`src/rtl/addsub_issue.sv`:
```
// addsub_issue: issue-side controller for the two-lane add/sub execution unit.
// Takes one request at a time, issues it to a round-robin lane, waits for done
// under a watchdog, and returns the result (or an error) on the writeback port.
module addsub_issue #(
    parameter int TIMEOUT = 16
) (
    input  logic        clk,
    input  logic        rst,
    // request port
    input  logic        in_valid,
    output logic        in_ready,
    input  logic [31:0] in_op1,
    input  logic [31:0] in_op2,
    input  logic [1:0]  in_mode1,
    input  logic [2:0]  in_mode2,
    input  logic [4:0]  in_rd,
    // execution unit
    output logic [31:0] as_op1,
    output logic [31:0] as_op2,
    output logic        as_start,
    output logic [1:0]  as_use_part,
    output logic [1:0]  as_op_mode1,
    output logic [2:0]  as_op_mode2,
    input  logic        as_done,
    input  logic [31:0] as_res,
    // writeback port
    output logic        wb_valid,
    input  logic        wb_ready,
    output logic [4:0]  wb_rd,
    output logic [31:0] wb_data,
    output logic        wb_err,
    // statistics
    output logic [15:0] done_cnt,
    output logic [7:0]  err_cnt
);

    typedef enum logic [1:0] {
        S_IDLE  = 2'd0,
        S_ISSUE = 2'd1,
        S_WAIT  = 2'd2,
        S_WB    = 2'd3
    } state_t;

    // Watchdog value on the last permitted WAIT cycle.
    localparam logic [7:0] WD_LAST = 8'(TIMEOUT - 1);

    state_t      state, state_nxt;
    logic [7:0]  wdog;
    logic        wd_fire;
    logic [1:0]  lane;
    logic [31:0] hold_op1, hold_op2;
    logic [1:0]  hold_mode1;
    logic [2:0]  hold_mode2;
    logic [4:0]  hold_rd;
    logic [31:0] res_q;
    logic        err_q;
    logic        accept, wb_xfer;

    assign accept  = (state == S_IDLE) && in_valid;
    assign wb_xfer = (state == S_WB) && wb_ready;
    assign wd_fire = (wdog == WD_LAST);

    // State register.
    always_ff @(posedge clk) begin
        if (rst) state <= S_IDLE;
        else     state <= state_nxt;
    end

    // Next-state logic; done takes priority over watchdog expiry.
    always_comb begin
        state_nxt = state;
        case (state)
            S_IDLE:  if (in_valid) state_nxt = S_ISSUE;
            S_ISSUE: state_nxt = S_WAIT;
            S_WAIT:  if (as_done || wd_fire) state_nxt = S_WB;
            S_WB:    if (wb_ready) state_nxt = S_IDLE;
            default: state_nxt = S_IDLE;
        endcase
    end

    // Holding registers: only a new accept changes what the unit sees.
    always_ff @(posedge clk) begin
        if (rst) begin
            hold_op1   <= '0;
            hold_op2   <= '0;
            hold_mode1 <= '0;
            hold_mode2 <= '0;
            hold_rd    <= '0;
        end else if (accept) begin
            hold_op1   <= in_op1;
            hold_op2   <= in_op2;
            hold_mode1 <= in_mode1;
            hold_mode2 <= in_mode2;
            hold_rd    <= in_rd;
        end
    end

    // Watchdog: counts WAIT cycles, zero everywhere else so each WAIT starts fresh.
    always_ff @(posedge clk) begin
        if (rst)                                          wdog <= '0;
        else if (state == S_WAIT && !as_done && !wd_fire) wdog <= wdog + 8'd1;
        else                                              wdog <= '0;
    end

    // Result capture in WAIT only; done outside WAIT is stale and dropped.
    always_ff @(posedge clk) begin
        if (rst) begin
            res_q <= '0;
            err_q <= 1'b0;
        end else if (state == S_WAIT) begin
            if (as_done) begin
                res_q <= as_res;
                err_q <= 1'b0;
            end else if (wd_fire) begin
                res_q <= '0;
                err_q <= 1'b1;
            end
        end
    end

    // Lane rotation and statistics, advanced on every writeback transfer.
    always_ff @(posedge clk) begin
        if (rst) begin
            lane     <= 2'b01;
            done_cnt <= '0;
            err_cnt  <= '0;
        end else if (wb_xfer) begin
            lane <= {lane[0], lane[1]};
            if (err_q) begin
                if (err_cnt != 8'hFF) err_cnt <= err_cnt + 8'd1;
            end else begin
                done_cnt <= done_cnt + 16'd1;
            end
        end
    end

    assign in_ready    = (state == S_IDLE);
    assign as_start    = (state == S_ISSUE);
    assign as_use_part = (state == S_ISSUE || state == S_WAIT) ? lane : 2'b00;
    assign as_op1      = hold_op1;
    assign as_op2      = hold_op2;
    assign as_op_mode1 = hold_mode1;
    assign as_op_mode2 = hold_mode2;
    assign wb_valid    = (state == S_WB);
    assign wb_rd       = hold_rd;
    assign wb_data     = res_q;
    assign wb_err      = err_q;

endmodule

```
`config.mk`:
```
export PLATFORM = asap7
export DESIGN_NAME = addsub_issue
export DESIGN_NICKNAME = d
export VERILOG_FILES = /design/src/rtl/addsub_issue.sv
export SDC_FILE = /design/constraint.sdc
export NUM_CORES = 1
export LEC_CHECK = 0
export ABC_CLOCK_PERIOD_IN_PS = 340
export BUFFER_PORTS_ARGS = -buffer_cell BUFx2_ASAP7_75t_R
export CAP_MARGIN = 20
export CORE_MARGIN = 0.75
export CORE_UTILIZATION = 51
export CORNER = TC
export DETAILED_ROUTE_END_ITERATION = 12
export GPL_TIMING_DRIVEN = 1
export PLACE_DENSITY = 0.93
export SYNTH_ARGS = -nofsm -noshare
export SYNTH_HDL_FRONTEND = slang
export SYNTH_SLANG_ARGS = --single-unit
```
`constraint.sdc`:
```
# times in ps, capacitances in fF
create_clock -name clk -period 340 [get_ports clk]
set_input_delay 51 -clock clk [delete_from_list [all_inputs] [get_ports clk]]
set_output_delay 51 -clock clk [all_outputs]
set_load 1 [all_outputs]
```
== Word-level counts from Yosys, hierarchy flattened ==
Index checks and enable logic that the tools add are counted.
Widths: inputs -> output; s select.

* $add $sub $neg: 3
* $mul: 0
* Divide/modulo/power cells: 0
* Magnitude comparators: 0
* Equal/unequal tests: 8
* Shift-type cells: 0
* Multiplexer cells: 9
* Bitwise operators: 2
* Reductions and logical operators: 15

{| class="wikitable"
|+ Operator list
! cell !! number
|-
| $mux 32 || 2
|-
| $add 16x1->16 const B || 1
|-
| $add 8x1->8 const B || 2
|-
| $eq 8x4->1 const B || 1
|-
| $mux 2 || 4
|-
| $ne 8x8->1 const B || 1
|-
| $pmux 2 s4 || 1
|-
| $reduce_and 3->1 || 2
|-
| $eq 2x2->1 const B || 2
|-
| $logic_and 1x1->1 || 4
|-
| $ne 2x2->1 const B || 2
|-
| $reduce_and 2->1 || 2
|-
| $eq 2x1->1 const B || 1
|-
| $logic_not 1->1 || 2
|-
| $logic_not 2->1 || 1
|-
| $logic_or 1x1->1 || 2
|-
| $mux 1 || 2
|-
| $ne 2x1->1 const B || 1
|-
| $not 1->1 || 2
|-
| $reduce_bool 2->1 || 1
|-
| $reduce_or 2->1 || 1
|}

* Bits in registers: 143
* Latch bits: 0
* Bits in writable memories: 0
* ROM bits: 0
* Input port bits: 111
* Output and inout bits: 136
* Word-level logic and storage cells: 49
* Memories: 0

== Logic depth before layout (Yosys ltp) ==
Gate-level depths: netlist of the first run.

* Depth after elaboration: 5
* Gate-level depth with buffers: 6
* Gate-level depth less buffers: 5

== Worst setup path before layout of the first run ==
Ideal clock, no wire load.

* Path kind: reg-to-reg
* From: reg wdog[0]
* To: reg res_q[0] (netlist: wb_data[0])
* Library setup time: 6.3 ps
* Arrival: 256.1 ps
* Required time: 333.7 ps
* Path slack: 77.6 ps
* Cell stages (with the launch flop): 6
* Buffers on the path: 1
* Clock period less this slack: 262.4 ps
* Cells stage by stage: DFFHQNx1 > OR4x1 > OR5x1 > AND3x1 > BUFx3 > AO32x1

* Longest elaborated chain between the ends: 3

{| class="wikitable"
|+ RTL lines
! element !! line !! RTL
|-
| start: declaration || 48 || <nowiki>logic [7:0] wdog;</nowiki>
|-
| start signal: assignment || 101 || <nowiki>else if (state == S_WAIT && !as_done && !wd_fire) wdog <= wdog + 8'd1;</nowiki>
|-
| $eq 8x4->1 || 61 || <nowiki>assign wd_fire = (wdog == WD_LAST);</nowiki>
|-
| $reduce_bool 2->1 (no line) || n/a ||
|-
| $reduce_and 2->1 (no line) || n/a ||
|-
| end signal: assignment || 112 || <nowiki>res_q <= as_res;</nowiki>
|-
| end: declaration || 55 || <nowiki>logic [31:0] res_q;</nowiki>
|}

Every way passes these cells.
A chain may end at the register's enable or synchronous reset.

== Worst setup path in the final report of the first run ==
* From: reg state[1]
* To: out in_ready

* Longest elaborated chain between the ends: 1

{| class="wikitable"
|+ RTL lines
! element !! line !! RTL
|-
| start: declaration || 47 || <nowiki>state_t state, state_nxt;</nowiki>
|-
| start signal: assignment || 66 || <nowiki>else state <= state_nxt;</nowiki>
|-
| $logic_not 2->1 || 137 || <nowiki>assign in_ready = (state == S_IDLE);</nowiki>
|-
| end: declaration || 11 || <nowiki>output logic in_ready,</nowiki>
|}

Every way passes these cells.

==> impl_metrics.csv, run 1 <==
group,metric,value,unit
status,status,"finished, final reports clean",
clocking,cts.sinks,143,
worst_hold_path,whs_path_depth,3,
timing,finalCritPeriodShare,94.95,%
setup_path,path_depth,4,
setup_path,worstPathCellList,"BUFx3, AND2x4, BUFx12f, BUFx2",
clocking,cts-root-buf,"BUFx4",
global_route,groute.usage.overall,12.15,%
logic_synthesis,synth_top_area_share,49.03,%
clocking,insertion_delay,83,ps
power_and_ir_drop,ir_worst_vdd,4.356,mV
logic_synthesis,ys_ff_latch,143,
logic_synthesis,ys_warn_count,1,
die,ioPinCount,247,
setup_path,end_kind,"output pin",
power_and_ir_drop,p_leak,0.1084,uW
setup_path,r2r_cells,5,
detailed_routing,m3WireLength,1.033,mm
detailed_routing,highest_layer,"M5",
timing,timing.slew.headroom,55.43,%
die,dieWidth,14.41,um
clocking,clk_path_buf_depth,2,
clocking,cts.htree.levels,4,
setup_path,crit_path_start_kind,"flop",
detailed_routing,post_drt_via_cell_ratio,6.905,
logic_synthesis,ys.flop_type,"DFFHQNx1",
detailed_routing,drt_iter0_drc,277,
logic_synthesis,synth_nets,765,
clocking,cts_setup_buffers,0,
detailed_routing,antenna_left,0,
setup_path,worstPathBufferInverterCount,3,
timing,setup_tns,0,ps
place,gp_congestion,0.5626,
logic_synthesis,synthTopCellsByCount,"DFFHQNx1 (143), INVx1 (139), AO21x1 (84), OA211x2 (78), BUFx2 (44)",
detailed_routing,drt_wl_total,2.113,mm
clocking,cts-buffers-inserted,17,
logic_synthesis,ys_types,28,
detailed_routing,first_pass_iters,4,
timing,layout_min_cycle_time,322.8,ps
detailed_routing,wl_per_cell,1.933,um
setup_path,crit_family,"buffers and inverters",
flow_run,drv_cap,0,
place,portBuffers,246,
timing,worstMarginPinSlew,142.6,ps
place,hpwl,1.361,mm
global_route,grt_overflow,0,
clocking,tritoncts,"done",
logic_synthesis,yosysSeqAreaShare,49.03,%
die,core,163.8,um2
setup_path,cp_slowest_stage_delay,58,ps
setup_path,worstPathArrival,272,ps
timing,report.final.slew_viol_count,0,
timing,rsz0062_at_grt,"no",
clocking,clkSlewWorstSetupHoldPaths,16,ps
logic_synthesis,syn-instance-count,654,
logic_synthesis,syn-mean-instance-area,0.1300,um2
logic_synthesis,synth_top_area_cell,"DFFHQNx1",
logic_synthesis,yosysMostFrequentCell,"DFFHQNx1",
power_and_ir_drop,p_per_area,11360,nW/um2
detailed_routing,dr_total_vias,7547,
timing,finalSetupViolCount,0,
global_route,grt_pass1_wl,3.341,mm
logic_synthesis,synthTopCellsByArea,"DFFHQNx1 (49%), OA211x2 (11%), AO21x1 (8.6%), INVx1 (7.1%), AO32x1 (4.3%)",
power_and_ir_drop,finalPower,1328,uW
detailed_routing,route.layer.m2.wl,706,um
logic_synthesis,synth_area,85.05,um2
setup_path,cp_slowest_cell,"DFFHQNx1",
global_route,grt_pass1_vias,7109,
finish,drive_gt1_share,50.35,%
finish,syn_to_final_growth,37.42,%
place,place_inst,956,
detailed_routing,m4_wirelength,256,um
die,die_h,14.41,um
finish,final_nets,1097,
timing,hold_violations,0,
die,dieArea,207.7,um2
die,rows,47,
finish,diodes,0,
setup_path,cp_max_fo,32,
global_route,grt_max_degree,75,
setup_path,path_class,"reg -> out",
worst_hold_path,hold_class,"in -> reg",
logic_synthesis,async_flop_share,0,%
timing,clock.fmax,3.098,GHz
die,start_util,51.93,%
finish,finalNonFillerCells,1093,
detailed_routing,drc,0,
timing,finClkSkew,5.528,ps
setup_path,critPathRequiredTime,289,ps
-- where the power goes --
| group | switching (uW) | leakage (uW) | internal, uW |
|---|---|---|---|
| clock network | 208 | 0.00874 | 333 |
| registers | 9.78 | 0.0319 | 546 |
| logic | 104 | 0.0677 | 127 |
-- cell families after synthesis --
kind of cell	Yosys count	share of synthesized area [%]
AO/OA/AOI/OAI	210	26.23
XOR/XNOR	5	0.9429
buffers and inverters	190	11.74
flip-flops	143	49.03
AND/OR/NAND/NOR	106	12.05
-- worst min-delay path, stage by stage --
cell and delay (ps):
BUFx2 23, AO21x1 20, INVx1 6
-- layer usage --
layer / vias up / track usage, %
M1: 2908 / -
M2: 3877 / 25.49
M3: 621 / 24.78
M4: 141 / 4.223
M5: 0 / 4.810
M6: 0 / 0
M7: - / 0
-- state kept, by name, indices dropped and copies added (netlist names) --
name	flops
lane	2
err_cnt	8
wb_rd	5
wb_data	32
as_op_mode2	3
done_cnt	16
as_op_mode1	2
as_op1	32
wdog	8
wb_err	1
as_op2	32
state	2
-- layout make-up --
class	count	area, um2
timing repair buffer	363	26.93
sequential	143	41.70
multi-input combinational	321	33.42
fill	720	46.90
inverter	140	6.153
clock buffer	25	5.249
clock inverter	7	0.6853
tap	94	2.741
-- what timing repair did --
| item | CTS | global route |
|---|---|---|
| hold endpoints to repair | 105 | 0 |
| endpoints found under the setup margin | 1 | 1 |
| gates resized for setup | 1 | 2 |
| pin swaps | 0 | 0 |
| hold buffers | 105 | 0 |
-- stage by stage --
stage	hold WS, ps	area [um2]	worst slack [ps]	utilization [%]
floorplan	54.69	85.05	77.60	-
global placement	57.00	103.1	51.38	62.96
detailed placement	57.81	103.1	47.29	62.96
CTS	1.273	116.8	9.186	71.29
global route	1.333	116.9	3.299	71.36
finish	4.801	116.9	17.19	71.36
-- final timing paths --
check	startpoint	end	slack [ps]
hold / removal	wb_ready	state[1]	5
hold reg to reg	err_cnt[7]	err_cnt[7]	59
setup / recovery	state[1]	in_ready	17
setup reg to reg	wdog[0]	wb_data[3]	36
-- cells in the final DEF (no fill, tap or decap), types with 2 or more instances in the layout --
master and count:
OR2x2 11, BUFx2 352, BUFx24 2, AND2x2 7, AND4x1 4, INVx6 2
AOI21x1 2, AND5x1 4, DFFHQNx1 143, OAI21x1 9, NAND2x1 13, INVx2 2
AO32x1 31, INVx3 2, NOR2x1 7, OR4x1 11, OA21x2 2, INVx1 138
AND3x1 21, BUFx10 20, XNOR2x2 3, OA211x2 78, NOR3x1 4, XOR2x2 2
BUFx3 9, AO21x1 84, AOI211x1 3, INVx5 3, OR5x1 9, OR3x1 13
BUFx6f 2
(Power assumes the default switching activity.)
==> run 2, diff against run 1 <==
ABC_CLOCK_PERIOD_IN_PS = 330   (was 340)
BUFFER_PORTS_ARGS = not set   (was -buffer_cell BUFx2_ASAP7_75t_R)
CORE_UTILIZATION = 60   (was 51)
DONT_BUFFER_PORTS = 1   (was not set)
PLACE_DENSITY = 0.89   (was 0.93)
clock period = 330 ps   (was 340 ps; I/O delays follow)
==> run 2 against run 1 <==
Against the previous run:
- global-route usage grew 0.95 points
- via count fell by 4.9%
- die area is 13% lower
- first-iteration DRC count rose by 16%
- worst hold slack gained 1.4 ps
- sequential power grew 3%
- register-to-register slack worse by 26 ps
- critical endpoint is now wb_data[9]
- largest cell class unchanged
- largest power group unchanged
==> impl_metrics.csv, run 2 (same netlist as run 1, synthesis figures left out) <==
group,metric,value,unit
power_and_ir_drop,p_sw,314.0,uW
detailed_routing,post_drt_via_cell_ratio,7.601,
timing,timing.slew.headroom,38.57,%
power_and_ir_drop,seq_power_share,43.7,%
clocking,tritoncts,"done",
place,portBuffers,0,
finish,drive_gt1_share,42.19,%
timing,hold_violations,0,
detailed_routing,drt_wl_total,2.178,mm
power_and_ir_drop,p_leak,0.09604,uW
clocking,cts-root-buf,"BUFx4",
die,dieWidth,13.41,um
detailed_routing,drt_iter0_drc,322,
place,placed_area,84.68,um2
setup_path,r2r-start,"wdog[0]",
power_and_ir_drop,clkPwrFrac,40.2,%
timing,clock.fmax,3.127,GHz
setup_path,reg2reg_slack,10,ps
timing,finalSetupViolCount,0,
global_route,grt_overflow,0,
timing,finClkSkew,4.722,ps
clocking,post_cts_resized,0,
timing,worstMarginPinSlew,196.6,ps
finish,syn_to_final_growth,24.53,%
finish,fin_util,76.79,%
power_and_ir_drop,pwr-share-comb,16.1,%
place,gp_congestion,0.5620,
global_route,grt_max_degree,96,
setup_path,worstSetupStartpoint,"wdog[0]",
finish,final_cell_mix,"BUFx2 (215), DFFHQNx1 (143), INVx1 (138)",
worst_hold_path,hold_class,"in -> reg",
finish,diodes,0,
die,start_util,61.66,%
setup_path,crit_path_start_kind,"flop",
setup_path,worstPathArrival,397,ps
finish,post-route-cell-area,105.9,um2
detailed_routing,wl_per_cell,2.307,um
worst_hold_path,hold_end,"err_cnt[7]",
place,pre_cts_slack,37.78,ps
clocking,cts.sinks,143,
global_route,groute.usage.overall,13.11,%
place,hpwl,1.222,mm
setup_path,end_kind,"flop",
clocking,cts_setup_buffers,0,
finish,n_fill_cell,525,
finish,final_nets,958,
timing,layout_min_cycle_time,319.8,ps
detailed_routing,first_pass_iters,4,
setup_path,critPathRequiredTime,407,ps
power_and_ir_drop,p_per_area,12430,nW/um2
timing,timing.final.ws_setup,10.21,ps
setup_path,regToRegEndpoint,"wb_data[9]",
clocking,ctsHoldBuffers,148,
timing,holdWs,6.203,ps
timing,finalCritPeriodShare,96.91,%
power_and_ir_drop,ir_worst_vdd,6.144,mV
setup_path,r2r_cells,6,
clocking,cts-buffers-inserted,17,
timing,rsz0062_at_grt,"no",
clocking,insertion_delay,83,ps
power_and_ir_drop,p_int,1002,uW
flow_run,drv_cap,0,
detailed_routing,drc,0,
clocking,clkSlewWorstSetupHoldPaths,15,ps
global_route,grt_pass1_vias,6294,
timing,setup_tns,0,ps
die,core,137.9,um2
clocking,cts.htree.levels,4,
die,ioPinCount,247,
die,die_h,13.41,um
worst_hold_path,hold_path_startpoint,"rst",
timing,report.final.slew_viol_count,0,
detailed_routing,dr_total_vias,7175,
die,dieArea,179.7,um2
die,rows,43,
status,status,"finished, final reports clean",
detailed_routing,antenna_left,0,
setup_path,cp_max_fo,31,
global_route,grt_pass1_wl,3.047,mm
finish,layout_commonest_cell,"BUFx2",
power_and_ir_drop,switching_share,23.85,%
setup_path,path_class,"reg -> reg",
clocking,clk_path_buf_depth,2,
worst_hold_path,whs_path_depth,2,
run 2: cell count changes in the layout (fill, tap and decap cells not counted), moves of 2 or more:
cell / previous run / this run
BUFx2: 352 / 215
INVx6: 2 / 0
INVx3: 2 / 5
BUFx3: 9 / 7
INVx5: 3 / 1
run 2: layout make-up:
cell class	count	area, um2	share of cell area [%]
Clock buffer	24	5.088	4.805
Clock inverter	6	0.4666	0.4405
Inverter	140	6.153	5.809
Multi-Input combinational cell	321	33.36	31.50
Sequential cell	143	41.70	39.37
Tap cell	86	2.508	2.368
Timing Repair Buffer	224	16.64	15.71
run 2: worst max path at each step:
stage,end,cells past startpoint
final,wb_data[9],6
after global routing,wb_data[4],6
after CTS,wb_data[8],6
after detailed placement,wb_data[8],5
after global placement,done_cnt[11],5
after floorplan,wb_data[0],5
run 2: power by group through the flow:
stage	registers, uW	logic [uW]	clock network (uW)
floorplan	588	145	0
global placement	588	143	0
detailed placement	589	146	0
CTS	573	183	528
global route	575	218	549
finish	575	212	530
run 2: critical path, stage by stage, from the launching register on:
cell and delay [ps]:
DFFHQNx1 70, OR4x1 54, OR5x1 61, AND3x1 24, BUFx3 36, AO32x1 43
BUFx2 21
run 2: stage by stage:
stage                     power, uW  cells
after floorplan               732.5    654
after global placement        731.8    699
after detailed placement      735.3    699
after CTS                      1284    877
after global routing           1342    944
final                          1316    944
run 2: routing by layer:
layer  up-vias  wire length (um)  GRT usage [%]
M3         768              1054          26.89
M5           2               140          5.327
M2        3600               645          25.78
M7           -                 2              0
M6           2                 0              0
M4         175               335          6.201
M1        2628                 -              -
==> run 3, diff against run 2 <==
ABC_AREA = 1   (was not set)
ABC_CLOCK_PERIOD_IN_PS = 355   (was 330)
clock period = 355 ps   (was 330 ps; I/O delays follow)
==> run 3 against run 2 <==
Against the previous run:
- via count is 0.70% higher
- clock-buffer cell count is 3 lower
- fmax is 0.91% higher
- clock power is 13% lower
- sequential power is 3.7% higher
- critical path type unchanged
- highest routed layer is now M5
==> impl_metrics.csv, run 3 <==
group,metric,value,unit
die,rows,47,
setup_path,path_class,"reg -> reg",
logic_synthesis,yosysMostFrequentCell,"INVx1",
place,pre_cts_slack,65.42,ps
detailed_routing,first_pass_iters,6,
place,gp_congestion,0.5811,
detailed_routing,dr_total_vias,7225,
status,status,"finished, final reports clean",
power_and_ir_drop,p_per_area,12440,nW/um2
global_route,groute.usage.overall,12.03,%
timing,report.final.slew_viol_count,0,
power_and_ir_drop,p_leak,0.09224,uW
clocking,tritoncts,"done",
timing,clock.fmax,3.155,GHz
logic_synthesis,synthTopCellsByCount,"INVx1 (182), DFFHQNx1 (143), OR4x1 (77), OA211x2 (75), BUFx2 (54)",
timing,finalCritPeriodShare,89.27,%
flow_run,drv_cap,0,
detailed_routing,m4_wirelength,288,um
timing,timing.final.ws_setup,38.08,ps
power_and_ir_drop,ir_worst_vdd,3.884,mV
global_route,grt_pass1_wl,3.238,mm
finish,layout_commonest_cell,"INVx1",
logic_synthesis,async_flop_share,0,%
clocking,insertion_delay,87,ps
timing,finalSetupViolCount,0,
die,core,162.4,um2
die,die_h,14.32,um
detailed_routing,antenna_left,0,
logic_synthesis,yosysSeqAreaShare,42.27,%
setup_path,crit_path_start_kind,"flop",
finish,syn_to_final_growth,11.01,%
place,portBuffers,0,
detailed_routing,drt_iter0_drc,268,
clocking,cts-buffers-inserted,17,
die,start_util,60.74,%
logic_synthesis,ys.flop_type,"DFFHQNx1",
clocking,cts-root-buf,"BUFx4",
die,dieWidth,14.32,um
logic_synthesis,synth_nets,908,
finish,final_cell_mix,"INVx1 (178), DFFHQNx1 (143), BUFx2 (85)",
place,hpwl,1.439,mm
logic_synthesis,ys_warn_count,1,
global_route,grt_pass1_vias,6651,
logic_synthesis,synth_top_area_cell,"DFFHQNx1",
detailed_routing,highest_layer,"M5",
clocking,cts.htree.levels,4,
finish,final_nets,961,
timing,worstMarginPinSlew,211.6,ps
finish,n_fill_cell,682,
detailed_routing,drt_wl_total,2.134,mm
clocking,clk_path_buf_depth,2,
detailed_routing,drc,0,
timing,setup_tns,0,ps
logic_synthesis,synthTopCellsByArea,"DFFHQNx1 (42%), OA211x2 (8.9%), INVx1 (8.1%), OR4x1 (8.0%), AOI21x1 (6.0%)",
logic_synthesis,syn-mean-instance-area,0.1238,um2
setup_path,critPathRequiredTime,424,ps
timing,hold_violations,0,
timing,timing.slew.headroom,33.89,%
timing,layout_min_cycle_time,316.9,ps
logic_synthesis,ys_types,28,
timing,rsz0062_at_grt,"no",
detailed_routing,post_drt_via_cell_ratio,7.550,
logic_synthesis,syn-instance-count,797,
logic_synthesis,synth_area,98.65,um2
finish,drive_gt1_share,27.69,%
finish,diodes,0,
setup_path,worstPathArrival,386,ps
setup_path,end_kind,"flop",
detailed_routing,route.layer.m2.wl,664,um
detailed_routing,m3WireLength,1.043,mm
die,dieArea,205.1,um2
worst_hold_path,hold_class,"in -> reg",
timing,finClkSkew,9.971,ps
clocking,clkSlewWorstSetupHoldPaths,16,ps
global_route,grt_max_degree,75,
global_route,grt_overflow,0,
setup_path,cp_max_fo,33,
logic_synthesis,ys_ff_latch,143,
logic_synthesis,synth_top_area_share,42.27,%
detailed_routing,wl_per_cell,2.230,um
clocking,cts.sinks,143,
die,ioPinCount,247,
timing,holdWs,3.537,ps
## run 3: power breakdown
part	leakage (uW)	total, uW	switching, uW	internal (uW)
registers	0.0319	596	21.9	574
clock network	0.00736	460	201	259
logic	0.0530	306	188	118
total	0.0922	1360	411	951
## run 3: metal layers
metal,global-route usage [%],vias up
M2,23.73,3719
M1,-,2730
M3,23.83,614
M5,5.198,0
M6,0,0
M7,0,-
M4,6.316,162
## run 3: metrics by stage
step	total power (uW)	instance area (um2)	cells	util, %
finish	1362	109.5	957	67.43
global route	1393	109.5	957	67.43
CTS	1352	105.9	908	65.23
detailed placement	893.1	98.07	840	60.38
global placement	885.2	98.07	840	60.38
floorplan	879.9	98.65	797	-
## run 3: repair_timing
action | CTS | global route
hold buffers | 36 | 49
endpoints found under the hold margin | 50 | 50
setup buffers | 0 | 0
## run 3: worst paths after layout
path,startpoint,endpoint,slack (ps),cells after the start
worst min-delay path,as_res[5],wb_data[5],4,4
worst max-delay path,wdog[0],wb_data[18],38,8
worst max register to register,wdog[0],wb_data[18],38,8
worst min register to register,err_cnt[7],err_cnt[7],59,1
## run 3: cells by family after synthesis
logic type / count (synthesis) / synth area share (%)
and+or+nand+nor: 216 / 21.64
xor gates and xnor gates: 11 / 1.803
DFF: 143 / 42.27
AOI/OAI and AO/OA: 183 / 21.46
buffers and inverters: 244 / 12.83
## run 3: worst max-delay path, cell delays in order, from the launching register on
cell and delay, ps:
DFFHQNx1 66, NOR2x1 25, NAND2x1 31, INVx1 20
AOI21x1 13, BUFx3 55, OAI21x1 26, AOI21x1 17
BUFx2 23
## run 3: final cells by class
cell class,count,area (um2),share of cell area [%]
flip-flops and latches,143,41.70,38.08
well taps,94,2.741,2.503
repair buffers,95,7.523,6.870
clock inverters,11,0.9477,0.8654
inverters,183,8.106,7.403
multi-input cells,410,44.29,40.45
clock buffers,21,4.199,3.834
